File: src/rtl/datapath_ctrl_pkg.sv
// datapath_ctrl_pkg: opcodes, FS codes, states and CTRWRD field layout for datapath_ctrl.
package datapath_ctrl_pkg;
  typedef enum logic [2:0] {
    S_FETCH, S_EXEC, S_MEM, S_WB, S_BR, S_HALT
`ifdef DPC_BUS_TIMEOUT_EN
    , S_FAULT
`endif
  } state_t;
  typedef enum logic [1:0] {C_ALU, C_MEM, C_BR, C_HALT} op_class_t;
  localparam logic [3:0] OP_MOVA = 4'h0, OP_INC = 4'h1, OP_ADD = 4'h2, OP_SUB = 4'h3;
  localparam logic [3:0] OP_AND = 4'h4, OP_OR = 4'h5, OP_XOR = 4'h6, OP_NOT = 4'h7;
  localparam logic [3:0] OP_LDI = 4'h8, OP_ADI = 4'h9, OP_LD = 4'hA, OP_ST = 4'hB;
  localparam logic [3:0] OP_BRZ = 4'hC, OP_BRN = 4'hD, OP_JMP = 4'hE, OP_HALT = 4'hF;
  localparam logic [3:0] FS_MOVA = 4'b0000, FS_INC = 4'b0001, FS_ADD = 4'b0010, FS_SUB = 4'b0101;
  localparam logic [3:0] FS_AND = 4'b1000, FS_OR = 4'b1001, FS_XOR = 4'b1010, FS_NOT = 4'b1011;
  localparam logic [3:0] FS_MOVB = 4'b1100;
  localparam int DA_LSB = 13, AA_LSB = 10, BA_LSB = 7, MB_BIT = 6, FS_LSB = 2, MD_BIT = 1, RW_BIT = 0;
  function automatic logic [3:0] alu_fs(input logic [3:0] op);
    case (op)
      OP_INC:  alu_fs = FS_INC;
      OP_ADD:  alu_fs = FS_ADD;
      OP_SUB:  alu_fs = FS_SUB;
      OP_AND:  alu_fs = FS_AND;
      OP_OR:   alu_fs = FS_OR;
      OP_XOR:  alu_fs = FS_XOR;
      OP_NOT:  alu_fs = FS_NOT;
      OP_LDI:  alu_fs = FS_MOVB;
      OP_ADI:  alu_fs = FS_ADD;
      default: alu_fs = FS_MOVA;
    endcase
  endfunction
endpackage

File: src/rtl/datapath_ctrl_decode.sv
// dpc_decode: combinational instruction word -> CTRWRD template, Cin constant and op class.
module dpc_decode
  import datapath_ctrl_pkg::*;
(
  input  logic [15:0] i_ir,
  output logic [15:0] o_ctrwrd,
  output logic [15:0] o_cin,
  output op_class_t   o_cls
);
  logic [3:0] w_op;
  logic       w_imm;
  logic       w_alu;
  assign w_op  = i_ir[15:12];
  assign w_imm = (w_op == OP_LDI) || (w_op == OP_ADI);
  assign o_cls = (w_op == OP_HALT) ? C_HALT :
                 (w_op == OP_LD || w_op == OP_ST) ? C_MEM :
                 (w_op >= OP_BRZ) ? C_BR : C_ALU;
  assign w_alu = (o_cls == C_ALU);
  // Only writing ops carry DA and RW; branches present R[sa] through an FS=0000 pass.
  assign o_ctrwrd = (o_cls == C_HALT) ? 16'h0000 :
                    {w_alu ? i_ir[11:9] : 3'b000, i_ir[8:6], i_ir[5:3], w_imm,
                     w_alu ? alu_fs(w_op) : FS_MOVA, 1'b0, w_alu};
  assign o_cin = w_imm ? {10'b0, i_ir[5:0]} : 16'h0000;
endmodule

File: src/rtl/datapath_ctrl.sv
// datapath_ctrl: multi-cycle fetch/exec/mem/branch sequencer for the 8x16 datapath.
// Optional DPC_BUS_TIMEOUT_EN adds a mem_ack wait counter and a FAULT state.
module datapath_ctrl
  import datapath_ctrl_pkg::*;
#(
  parameter logic [15:0] RESET_PC = 16'h0000,
  parameter logic [7:0]  TIMEOUT  = 8'd255
) (
  input  logic        CLK,
  input  logic        RESET,
  output logic [15:0] CTRWRD,
  output logic [15:0] Cin,
  output logic [15:0] Din,
  input  logic [15:0] Adrout,
  input  logic [15:0] Dout,
  input  logic        V,
  input  logic        C,
  input  logic        N,
  input  logic        Z,
  output logic        mem_req,
  output logic        mem_we,
  output logic [15:0] mem_addr,
  output logic [15:0] mem_wdata,
  input  logic [15:0] mem_rdata,
  input  logic        mem_ack,
  output logic        halted,
  output logic [15:0] pc
);
  state_t      r_state;
  op_class_t   r_cls;
  op_class_t   w_cls;
  logic [15:0] r_ir, r_pc, r_ctrwrd, r_cin, r_din, r_addr, r_wdata;
  logic [15:0] w_ctrwrd, w_cin, w_br_pc;
  logic        r_req, r_we, r_halted;
  logic        w_unused;
`ifdef DPC_BUS_TIMEOUT_EN
  logic [7:0]  r_wait;
  assign w_unused = V ^ C;
`else
  assign w_unused = ^{V, C, TIMEOUT};
`endif
  dpc_decode u_decode (.i_ir(mem_rdata), .o_ctrwrd(w_ctrwrd), .o_cin(w_cin), .o_cls(w_cls));
  assign w_br_pc = (r_ir[15:12] == OP_JMP) ? Adrout :
                   ((r_ir[15:12] == OP_BRZ && Z) || (r_ir[15:12] == OP_BRN && N)) ?
                   r_pc + {{10{r_ir[5]}}, r_ir[5:0]} : r_pc;
  always_ff @(posedge CLK or posedge RESET)
    if (RESET) begin
      r_state  <= S_FETCH;
      r_cls    <= C_ALU;
      r_ir     <= 16'h0000;
      r_pc     <= RESET_PC;
      r_ctrwrd <= 16'h0000;
      r_cin    <= 16'h0000;
      r_din    <= 16'h0000;
      r_addr   <= 16'h0000;
      r_wdata  <= 16'h0000;
      r_req    <= 1'b0;
      r_we     <= 1'b0;
      r_halted <= 1'b0;
`ifdef DPC_BUS_TIMEOUT_EN
      r_wait   <= 8'd0;
`endif
    end else begin
`ifdef DPC_BUS_TIMEOUT_EN
      r_wait <= (r_req && !mem_ack) ? r_wait + 8'd1 : 8'd0;
      if (r_req && !mem_ack && r_wait == TIMEOUT - 8'd1) begin
        r_req    <= 1'b0;
        r_we     <= 1'b0;
        r_ctrwrd <= 16'h0000;
        r_halted <= 1'b1;
        r_state  <= S_FAULT;
      end else
`endif
      case (r_state)
        // Every fetch starts with req low so the cycle after any ack sees req deasserted.
        S_FETCH:
          if (!r_req) begin
            r_req  <= 1'b1;
            r_we   <= 1'b0;
            r_addr <= r_pc;
          end else if (mem_ack) begin
            r_req    <= 1'b0;
            r_ir     <= mem_rdata;
            r_pc     <= r_pc + 16'd1;
            r_ctrwrd <= w_ctrwrd;
            r_cin    <= w_cin;
            r_cls    <= w_cls;
            r_state  <= S_EXEC;
          end
        S_EXEC:
          case (r_cls)
            C_ALU: begin
              r_ctrwrd <= 16'h0000;
              r_state  <= S_FETCH;
            end
            C_MEM: begin
              r_req   <= 1'b1;
              r_we    <= (r_ir[15:12] == OP_ST);
              r_addr  <= Adrout;
              r_wdata <= Dout;
              r_state <= S_MEM;
            end
            C_BR: r_state <= S_BR;
            default: begin
              r_ctrwrd <= 16'h0000;
              r_halted <= 1'b1;
              r_state  <= S_HALT;
            end
          endcase
        S_MEM:
          if (mem_ack) begin
            r_req    <= 1'b0;
            r_we     <= 1'b0;
            r_din    <= (r_ir[15:12] == OP_LD) ? mem_rdata : r_din;
            r_ctrwrd <= (r_ir[15:12] == OP_LD) ? {r_ir[11:9], r_ctrwrd[12:2], 2'b11} : 16'h0000;
            r_state  <= (r_ir[15:12] == OP_LD) ? S_WB : S_FETCH;
          end
        S_WB: begin
          r_ctrwrd <= 16'h0000;
          r_state  <= S_FETCH;
        end
        S_BR: begin
          r_pc     <= w_br_pc;
          r_ctrwrd <= 16'h0000;
          r_state  <= S_FETCH;
        end
        default: ;
      endcase
    end
  assign CTRWRD    = r_ctrwrd;
  assign Cin       = r_cin;
  assign Din       = r_din;
  assign mem_req   = r_req;
  assign mem_we    = r_we;
  assign mem_addr  = r_addr;
  assign mem_wdata = r_wdata;
  assign halted    = r_halted;
  assign pc        = r_pc;
endmodule

File: config.mk
export PLATFORM = ihp-sg13g2
export DESIGN_NAME = datapath_ctrl
export DESIGN_NICKNAME = d
export VERILOG_FILES = /design/src/rtl/datapath_ctrl_pkg.sv /design/src/rtl/datapath_ctrl_decode.sv /design/src/rtl/datapath_ctrl.sv
export SDC_FILE = /design/constraint.sdc
export NUM_CORES = 1
export LEC_CHECK = 0
export ABC_AREA = 1
export BUFFER_PORTS_ARGS = -buffer_cell sg13g2_buf_4
export CAP_MARGIN = 10
export CORE_MARGIN = 20
export CORE_UTILIZATION = 54
export DETAILED_ROUTE_END_ITERATION = 8
export PLACE_DENSITY_LB_ADDON = 0.12
export SYNTH_ARGS = -nofsm -noshare
export SYNTH_HDL_FRONTEND = slang
export SYNTH_SLANG_ARGS = --single-unit
File: constraint.sdc
create_clock -name CLK -period 3.26 [get_ports CLK]
set_input_delay 0.978 -clock CLK [delete_from_list [all_inputs] [get_ports CLK]]
set_output_delay 0.978 -clock CLK [all_outputs]
set_load 0.03 [all_outputs]
* Yosys cells after proc, flatten, opt, wreduce, memory -nomap -nowiden
Memories as Yosys holds them, arrays and structs flattened.
Index checks and enable logic that the tools add are counted.
W data, S select, Z words.
** Word-level totals
- Bits in registers :: 120
- Memory bits (read-only) :: 64
- Output and inout bits :: 99
- Word-level logic and storage cells :: 104
- Memories :: 1
** Operators by class
- Add/sub/neg operators :: 2
- Magnitude comparators :: 1
- Equal/unequal tests :: 25
- Muxes and demuxes :: 35
- Bitwise gates (word level) :: 1
- Reduce and logical (&&, ||, !) cells :: 26
** Memory list
- (name not given) :: words 16, bits a word 4, rd ports 1, clocked after Yosys merged registers in 0, wr ports 0, RTL line datapath_ctrl_pkg.sv:19 : case (op)
** Operator list (number)
- $mux W16 :: 12
- $pmux W16 S2 :: 2
- $pmux W16 S4 :: 1
- $eq A4 B4 Y1 const B :: 10
- $add A16 B1 Y16 const B :: 1
- $add A16 B16 Y16 :: 1
- $ne A2 B2 Y1 const B :: 7
- $mux W3 :: 4
- $pmux W3 S4 :: 1
- $reduce_and A3 Y1 :: 4
- $reduce_and A4 Y1 :: 3
- $pmux W3 S3 :: 1
- $mux W2 :: 4
- $eq A3 B2 Y1 const B :: 2
- $mux W1 :: 6
- $mux W6 :: 1
- $pmux W1 S3 :: 2
- $reduce_and A6 Y1 :: 1
- $reduce_and A5 Y1 :: 1
- $eq A2 B2 Y1 const B :: 2
- $ge A4 B4 Y1 const B :: 1
- $logic_not A2 Y1 :: 2
- $mux W4 :: 1
- $reduce_and A2 Y1 :: 2
- 13 further kinds :: 18

* Logic depth before layout (Yosys ltp)
Gate-level depths: netlist of run 1.
- Word-level depth :: 10
- Gate-level depth with buffers :: 22
- Mapped depth without buffers :: 22

* Cells and area by module
A second synthesis of run 1 with hierarchy kept.
** Second synthesis, totals
- Cells, all modules :: 700
- Area total of the unflattened synthesis :: 11099.8 um^2
** Modules (own cells, without submodules)
- datapath_ctrl :: instances 1, cells each 645, area each 10675.2 um^2, seq. area each 5731.7 um^2
- dpc_decode :: instances 1, cells each 55, area each 424.6 um^2, seq. area each 0.0 um^2

* Least setup slack after synthesis of run 1
Ideal clock, no wire load.
- Path type :: input port to flip-flop
- From :: input mem_ack
- To :: register r_ctrwrd[10], in the netlist CTRWRD[10]
- Data arrival time :: 1811 ps
- Path slack :: 1319 ps
- Cell stages on the path :: 9
- Path buffers :: 1
- Path through :: nand2_1 nand2_1 nand3_1 inv_1 nand2_1 nor2_1 buf_1 nand3_1 o21ai_1
** On the way
- Cells in the longest elaborated chain, start to end :: 2
- Elaborated cells on any way between the ends :: 3
- Classes of those cells :: eq/ne: 2; reduce/logical: 1
** Ends and longest elaborated chain
- start, declared :: RTL line datapath_ctrl.sv:25 : input logic mem_ack,
- $ne A2 B2 Y1 (no source line)
- $reduce_and A6 Y1 (no source line) *
- end signal, assigned :: RTL line datapath_ctrl.sv:85 : r_ctrwrd <= w_ctrwrd;
- end signal, assigned :: RTL line datapath_ctrl.sv:115 : r_ctrwrd <= (r_ir[15:12] == OP_LD) ? {r_ir[11:9], r_ctrwrd[12:2], 2'b11} : 16'h0000;
- end, declared :: RTL line datapath_ctrl.sv:32 : logic [15:0] r_ir, r_pc, r_ctrwrd, r_cin, r_din, r_addr, r_wdata;
Mark *: on every way between the ends. The rest lies on a longest branch, timed or not.
A chain may end at the register's enable or synchronous reset.

* Worst setup path in the final report of run 1
- From :: input mem_ack
- To :: register r_ctrwrd[11], in the netlist CTRWRD[11]
The elaborated chain is that of the path after synthesis.

==> results_dict.tcl, run 1 <==
set metrics [dict create \
    status "finished, violations left" \
    violations "fanout limit" \
    utilization_pct 70.4 \
    grt_pass1_wl_um 34100 \
    nFillCells 881 \
    grt_start_max_net_pins 17 \
    muxShareOfSynthArea_pct 5.44 \
    clk_path_buf_depth 2 \
    finClkSkew_ns 0.0112 \
    yosysSeqAreaShare_pct 50.7 \
    routedWlPerCell_um 25.5 \
    syn_inst 674 \
    worstHoldEndpoint "Cin[4]" \
    rows 35 \
    yosysTopAreaCell "dfrbpq_1" \
    clock-sinks 107 \
    r2r.worst_path.cells 20 \
    preCtsSetupSlack_ns 0.779 \
    finalHoldViolations 0 \
    drc 0 \
    io_pins 154 \
    gr-usage-all-layers_pct 9.39 \
    drive_gt1_share_pct 22.5 \
    fin_cells 856 \
    syn_area_um2 10300 \
    rsz0062_at_grt "no" \
    vias_per_cell 5.80 \
    r2r_end "pc[15]" \
    powerDensity_nw_per_um2 478 \
    multi_input_area_um2 4260 \
    ys_top_cells_by_count "107 x dfrbpq_1, 85 x nor2_1, 80 x inv_1" \
    post_cts_resized 0 \
    rr_startpoint "pc[0]" \
    worst_path_dominant_cell_family "simple AND/OR/NAND/NOR gates" \
    crit_path_frequent_cell "nand2_1" \
    hp-start "Cin[4]" \
    holdWs_ns 0.293 \
    cp.required_ns 3.47 \
    synthFlopType "dfrbpq_1" \
    synth_comb_area_leader "simple AND/OR/NAND/NOR gates" \
    ant_nets 0 \
    cts-htree-levels 4 \
    tns_ns 0 \
    nWellTaps 0 \
    wl_metal4_um 664 \
    postCtsHoldBufs 0 \
    leakagePower_uw 0.428 \
    core_um2 18300 \
    crit_chain "buf_4, nand2_1, nand2_1, nand3_1, inv_1, nand2_1, nor2_1, buf_1, buf_1, nand3_1, o21ai_1" \
    wl_metal2_um 11500 \
    seq_area_um2 5240 \
    drv_slew 0 \
    cpPeakStageDelay_ns 0.24 \
    min_path_cells 2 \
    final.setup.worst_slack_ns 1.15 \
    finalSetupViolCount 0 \
    grt_antenna_before_repair 0 \
    first_global_vias 5231 \
    synth_xor_area_share_pct 2.53 \
    period_needed_ns 2.11 \
    cts_inserted_buffers 17 \
    gp_congestion 0.572 \
    synth_area_per_cell_um2 15.3 \
    synthSimpleGateAreaFrac_pct 18.6 \
    synth_top_cells_by_area "dfrbpq_1 51%, o21ai_1 6.4%, nor2_1 6.0%" \
    tightest_slew_ns 0.290 \
    globalRouteOverflowTotal 0 \
    die_y_um 178 \
    max_cap_violations 0 \
    postRouteWirelength_um 21900 \
    dp_hpwl_um 17900 \
    gr-usage-metal4_pct 0.229 \
    max_slew_margin_pct 88.4 \
    cts_tree "built" \
    path_clk_slew_ns 0.04 \
    metal3_length_um 9680 \
    die_area_um2 31800 \
    yosysTopAreaCellShare_pct 50.7 \
    postCtsSetupBuffers 0 \
    max_freq_mhz 474 \
    yosysUniqueCellTypes 30 \
    cts-root-buf "buf_4" \
    initial_core_util_pct 56.6 \
    critical_path.startpoint "mem_ack" \
    critPathBufInv 4 \
    worstSetupPathType "in2reg" \
    syn2layout_area_growth_pct 24.5 \
    drt_iter0_drc 298 \
    yosys_warnings 1 \
    yosysMostFrequentCell "dfrbpq_1" \
    cp.arrival_ns 2.31 \
    critPathMaxFanout 8 \
    synth_compound_area_share_pct 14.6 \
    port_buffers 141 \
    busiest_layer "Metal2" \
    ys_ff_latch 107 \
    gr-usage-metal3_pct 15.1 \
    die_x_um 178 \
    grtUsagemetal2_pct 23.1 \
    clk_latency_ns 0.34 \
    dr.pass1.iters 4 \
    vdd_ir_drop_max_v 0.00635 \
    drv_fanout 1 \
    fin_crit_sh_pct 64.7 \
    reg2reg_slack_ns 1.31 \
    crit_slowest_cell "nor2_1" \
    n_antenna_cell 0 \
    endpoint_kind "register" \
    nNetsFinal 908 \
    dp.cells 834 \
    cp-start-kind "input port" \
    hold_path_class "reg2reg" \
    vias 4968 \
]
[registers in the layout, summed over array words and instances (netlist names)]
signal / count
r_state: 3
Din: 16
r_ir: 13
halted: 1
mem_we: 1
mem_wdata: 16
mem_addr: 16
mem_req: 1
Cin: 6
pc: 16
r_cls: 2
CTRWRD: 16
[worst reg2reg max path, stage by stage, from the launching register on]
cell      delay [ns]
dfrbpq_1        0.24
nand2_2         0.10
o21ai_1         0.16
nand2_2         0.08
nand2_2         0.05
nand2_2         0.06
nand2_2         0.06
nand2_2         0.05
nand2_2         0.04
nand3_1         0.12
nand2_2         0.08
nand4_1         0.12
nand2_2         0.06
nand3_1         0.12
nand2_2         0.06
nand3_1         0.14
nand2_1         0.07
nand2_2         0.05
nand3_1         0.06
nand2_2         0.06
a21oi_2         0.05
[per-layer routing]
metal / share of wire (%) / vias up
Metal4: 3.0 / 0
Metal1: - / 2629
Metal3: 44 / 113
Metal2: 53 / 2226
Metal5: 0 / -
[stage by stage]
| step | area, um^2 | total power [uW] |
|---|---|---|
| global route | 12900 | 6530 |
| finish | 12900 | 6150 |
| CTS | 12900 | 6180 |
| detailed placement | 12500 | 5470 |
| global placement | 12500 | 5400 |
| floorplan | 10400 | 4540 |
[layout by cell type, fill, tap and decap left out, types with 4 or more instances in the layout]
cell	n
xor2_1	10
nor2b_1	4
a21o_1	10
nand3_1	26
inv_1	85
nor3_1	12
a21oi_1	52
a22oi_1	18
nand2_1	68
buf_8	16
dfrbpq_1	107
o21ai_1	73
xnor2_1	8
nand2b_1	6
buf_4	142
mux2_1	31
nand2_2	20
nor2_1	85
buf_1	52
tielo	10
nor2_2	8
[area by class of cell]
| class | instances | area share, % |
|---|---|---|
| Timing Repair Buffer | 193 | 18.8 |
| Inverter | 83 | 3.58 |
| Clock inverter | 5 | 0.211 |
| Clock buffer | 17 | 3.04 |
| Sequential cell | 107 | 40.7 |
| Tie cell | 10 | 0.564 |
| Multi-Input combinational cell | 441 | 33.1 |
[logic make-up after synthesis]
kind of cell | Yosys count
buffers and inverters | 125
and+or+nand+nor | 235
other | 1
AOI/OAI and AO/OA | 157
xor gates and xnor gates | 18
DFF | 107
muxes | 31
[where the power goes]
part	switching (uW)	internal, uW
clock network	320	375
registers	265	2510
logic	1600	1080
total	2180	3970
[how the worst max path moves through the flow]
stage,endpoint,slack (ns),cells past startpoint
finish,CTRWRD[11],1.15,11
global route,CTRWRD[9],0.99,11
CTS,CTRWRD[11],1.13,11
detailed placement,CTRWRD[11],0.78,11
global placement,CTRWRD[9],0.84,11
floorplan,CTRWRD[0],0.24,1
No activity file was read; power rests on OpenSTA's default activity.
==> inputs of run 2 (changes only) <==
- clock period: 3.26 -> 2.02 ns (I/O delays scaled with it)
==> results_dict.tcl, run 2 (synthesis gave the netlist of run 1 again) <==
set metrics [dict create \
    first_global_vias 5259 \
    worstSetupPathType "reg2reg" \
    max_cap_violations 0 \
    mostFrequentLayoutCells "142 x buf_4, 105 x dfrbpq_1, 85 x nor2_1" \
    max_slew_margin_pct 86.8 \
    cts-root-buf "buf_4" \
    postCtsHoldBufs 0 \
    dp_hpwl_um 17700 \
    layout_commonest_cell "buf_4" \
    nNetsFinal 915 \
    postRouteWirelength_um 21600 \
    vias 5019 \
    cp-start-kind "register" \
    preCtsSetupSlack_ns 0.124 \
    n_antenna_cell 0 \
    io_pins 154 \
    rows 35 \
    core_um2 18300 \
    tns_ns 0 \
    drc 0 \
    ant_nets 0 \
    finalHoldViolations 0 \
    vias_per_cell 5.82 \
    finClkSkew_ns 0.00872 \
    vdd_ir_drop_max_v 0.0369 \
    drv_fanout 1 \
    clk_path_buf_depth 2 \
    critPathMaxFanout 4 \
    die_y_um 178 \
    die_x_um 178 \
    cp.required_ns 2.24 \
    hold_path_class "reg2reg" \
    grt_antenna_before_repair 0 \
    leakagePower_uw 0.425 \
    status "finished, violations left" \
    gp_congestion 0.565 \
    drv_slew 0 \
    tightest_slew_ns 0.330 \
    nWellTaps 0 \
    gr-usage-all-layers_pct 9.31 \
    drt_iter0_drc 229 \
    syn2layout_area_growth_pct 25.2 \
    dr.pass1.iters 4 \
    initial_core_util_pct 56.6 \
    cts-htree-levels 4 \
    p_total_uw 9980 \
    cts_tree "built" \
    fin_crit_sh_pct 90.9 \
    drive_gt1_share_pct 23.2 \
    violations "fanout limit" \
    grt_start_max_net_pins 17 \
    postCtsSetupBuffers 0 \
    routedWlPerCell_um 25.1 \
    die_area_um2 31800 \
    cts_inserted_buffers 17 \
    rsz0062_at_grt "no" \
    period_needed_ns 1.84 \
    port_buffers 141 \
    path_clk_slew_ns 0.04 \
    clock-sinks 107 \
    endpoint_kind "register" \
    cp.arrival_ns 2.05 \
    powerDensity_nw_per_um2 770 \
    reg2reg_slack_ns 0.18 \
    finalSetupViolCount 0 \
    globalRouteOverflowTotal 0 \
    max_freq_mhz 545 \
    final.setup.worst_slack_ns 0.185 \
    grt_pass1_wl_um 34000 \
    clk_latency_ns 0.34 \
    post_cts_resized 0 \
]
## run 2: through the flow
stage                     instances  util, %  hold WS, ns  instance area, um^2
after floorplan                 683        -        0.282                10400
after global routing            863     70.8        0.302                13000
after global placement          841     68.5        0.279                12500
final                           863     70.8        0.289                13000
after detailed placement        841     68.5        0.282                12500
after CTS                       863     70.8        0.289                13000
## run 2: critical path, stage by stage (launching register included)
cell	delay (ns)
dfrbpq_1	0.23
inv_1	0.09
nor2_2	0.09
inv_2	0.04
nor2_2	0.08
nand2_2	0.07
nor2_2	0.09
nand2_2	0.09
nor2_2	0.09
nand2_2	0.08
nor2_2	0.10
nand2_2	0.08
nor2_2	0.09
nand2_2	0.08
nor2_2	0.09
nand2_2	0.07
xnor2_1	0.10
a21oi_2	0.08
a21oi_2	0.07
## run 2: final timing paths
kind | endpoint | depth (start not counted) | from
min | halted | 1 | halted
min in group asynchronous | pc[1] | 3 | RESET
min reg2reg | halted | 1 | halted
max reg2reg | pc[15] | 18 | pc[2]
max | pc[15] | 18 | pc[2]
max in group asynchronous | Din[13] | 4 | RESET
## run 2: where the power goes
part	switching, uW	internal [uW]
clock network	515	605
registers	421	4060
logic	2590	1790
## run 2: layer usage
metal | share of wire, % | vias to the layer above | track usage (%) | routed length (um)
Metal5 | 0 | - | 0 | 0
Metal3 | 46 | 104 | 15.6 | 9960
Metal4 | 2.4 | 0 | 0.0286 | 521
Metal1 | - | 2638 | - | -
Metal2 | 52 | 2277 | 22.3 | 11200
## run 2: cell type report
type                    instances  area (um^2)
clock inverters                 5         27.2
inverters                      83          463
flip-flops and latches        107         5250
repair buffers                200         2500
tie cells                      10         72.6
multi-input cells             441         4260
fillers                       858         5330
clock buffers                  17          392
==> inputs of run 3 (changes only) <==
- CORE_MARGIN: 20 -> 35
==> results_dict.tcl, run 3 (synthesis gave the netlist of run 1 again) <==
set metrics [dict create \
    critical_path.endpoint "pc[15]" \
    clk_path_buf_depth 2 \
    io_pins 154 \
    p_int_uw 6450 \
    mostFrequentLayoutCells "143 x buf_4, 104 x dfrbpq_1, 85 x nor2_1" \
    reg2reg_slack_ns 0.12 \
    metal3_length_um 11600 \
    critical_path.startpoint "pc[0]" \
    grt_start_max_net_pins 17 \
    finalHoldViolations 0 \
    initial_core_util_pct 56.6 \
    port_buffers 141 \
    rr_startpoint "pc[0]" \
    core_um2 18300 \
    cp.required_ns 2.24 \
    die_x_um 208 \
    share_seq_of_total_power_pct 44.6 \
    max_slew_margin_pct 88.5 \
    final.setup.worst_slack_ns 0.118 \
    drv_slew 0 \
    status "finished, violations left" \
    cts-htree-levels 4 \
    clock-sinks 107 \
    power_switching_uw 3590 \
    preCtsSetupSlack_ns 0.0947 \
    gp_congestion 0.579 \
    cp.arrival_ns 2.12 \
    first_global_vias 5264 \
    n_antenna_cell 0 \
    syn2layout_area_growth_pct 25.3 \
    vias_per_cell 5.87 \
    critPathMaxFanout 5 \
    finClkSkew_ns 0.00798 \
    worstSetupPathType "reg2reg" \
    vdd_ir_drop_max_v 0.0137 \
    holdWs_ns 0.283 \
    postRouteWirelength_um 24600 \
    dp_hpwl_um 20600 \
    wl_metal4_um 635 \
    dr.pass1.iters 4 \
    endpoint_kind "register" \
    leakagePower_uw 0.419 \
    clk_latency_ns 0.34 \
    die_area_um2 43400 \
    finalSetupViolCount 0 \
    swShare_pct 35.8 \
    tightest_slew_ns 0.288 \
    path_clk_slew_ns 0.04 \
    hp-start "halted" \
    gr-usage-all-layers_pct 7.51 \
    cts_inserted_buffers 17 \
    drive_gt1_share_pct 23.4 \
    period_needed_ns 1.90 \
    fin_crit_sh_pct 94.2 \
    max_cap_violations 0 \
    wl_metal2_um 12400 \
    cp-start-kind "register" \
    postCtsHoldBufs 0 \
    clkPwrFrac_pct 11.1 \
    nNetsFinal 916 \
    grt_antenna_before_repair 0 \
    routedWlPerCell_um 28.5 \
    die_y_um 208 \
    rows 35 \
    r2r_end "pc[15]" \
    drc 0 \
    ant_nets 0 \
    drt_iter0_drc 339 \
    powerDensity_nw_per_um2 774 \
    drv_fanout 1 \
    cts_tree "built" \
    vias 5070 \
    max_freq_mhz 526 \
    grt_pass1_wl_um 36400 \
    cts-root-buf "buf_4" \
    hold_path_class "reg2reg" \
    r2r.worst_path.cells 20 \
    violations "fanout limit" \
    globalRouteOverflowTotal 0 \
    nWellTaps 0 \
    pwr-share-comb_pct 44.3 \
    layout_commonest_cell "buf_4" \
]
==> run 3: changes by cell type in the layout (fill, tap and decap cells not counted) <==
cell / before / now
buf_8: 17 / 16
buf_4: 142 / 143
dfrbpq_2: 2 / 3
buf_2: 3 / 4
dfrbpq_1: 105 / 104
==> run 3: layout make-up <==
| class | count | area [um^2] |
|---|---|---|
| clock inverters | 5 | 27.2 |
| repair buffers | 201 | 2500 |
| clock buffers | 17 | 392 |
| flip-flops and latches | 107 | 5250 |
| tie cells | 10 | 72.6 |
| fillers | 882 | 5330 |
| multi-input cells | 441 | 4260 |
| inverters | 83 | 463 |
==> run 3: power groups by stage <==
| stage | Sequential (uW) | Clock, uW | Combinational, uW |
|---|---|---|---|
| floorplan | 4990 | 0 | 2330 |
| global placement | 4490 | 0 | 4320 |
| detailed placement | 4510 | 0 | 4450 |
| CTS | 4490 | 1140 | 4470 |
| global route | 4550 | 1210 | 4880 |
| finish | 4480 | 1110 | 4440 |
==> run 3: per-layer routing <==
layer	vias to the layer above	global-route usage [%]	share of wire, %
Metal2	2300	17.6	50
Metal4	0	0	2.6
Metal5	-	0	0
Metal1	2639	-	-
Metal3	131	12.9	47
==> run 3: timing repair <==
item,in CTS,in global routing
setup buffers,0,2
endpoints found under the hold margin,0,0
setup endpoints to repair,0,3
resized for setup,0,3
==> run 3: how the worst min path moves through the flow <==
stage / to / slack, ns / cells after the start
floorplan: r_ir[10] / 0.28 / 2
global placement: halted / 0.28 / 1
detailed placement: halted / 0.28 / 1
CTS: halted / 0.29 / 1
global route: halted / 0.30 / 1
finish: halted / 0.28 / 1
==> run 3: stage by stage <==
stage | area [um^2] | util (%) | std cells | TNS (ns) | power (uW)
floorplan | 10400 | - | 683 | 0 | 7310
finish | 13000 | 70.9 | 864 | 0 | 10000
detailed placement | 12500 | 68.5 | 840 | 0 | 8960
global route | 13000 | 70.9 | 864 | -0.00131 | 10600
global placement | 12500 | 68.5 | 840 | 0 | 8810
CTS | 12900 | 70.7 | 862 | 0 | 10100
==> run 3: worst max-delay path: stages, from the launching register on <==
cell	delay, ns
dfrbpq_2	0.22
nand2_2	0.08
o21ai_1	0.15
nand2_2	0.08
nand2_2	0.05
nand2_2	0.05
nand2_2	0.06
nand2_2	0.06
nand2_2	0.05
nand3_1	0.10
nand2_2	0.08
nand4_1	0.16
nand2_2	0.07
nand3_1	0.13
nand2_2	0.07
nand3_1	0.09
nand2_1	0.06
nand2_2	0.05
nand3_1	0.07
nand2_2	0.06
a21oi_2	0.06
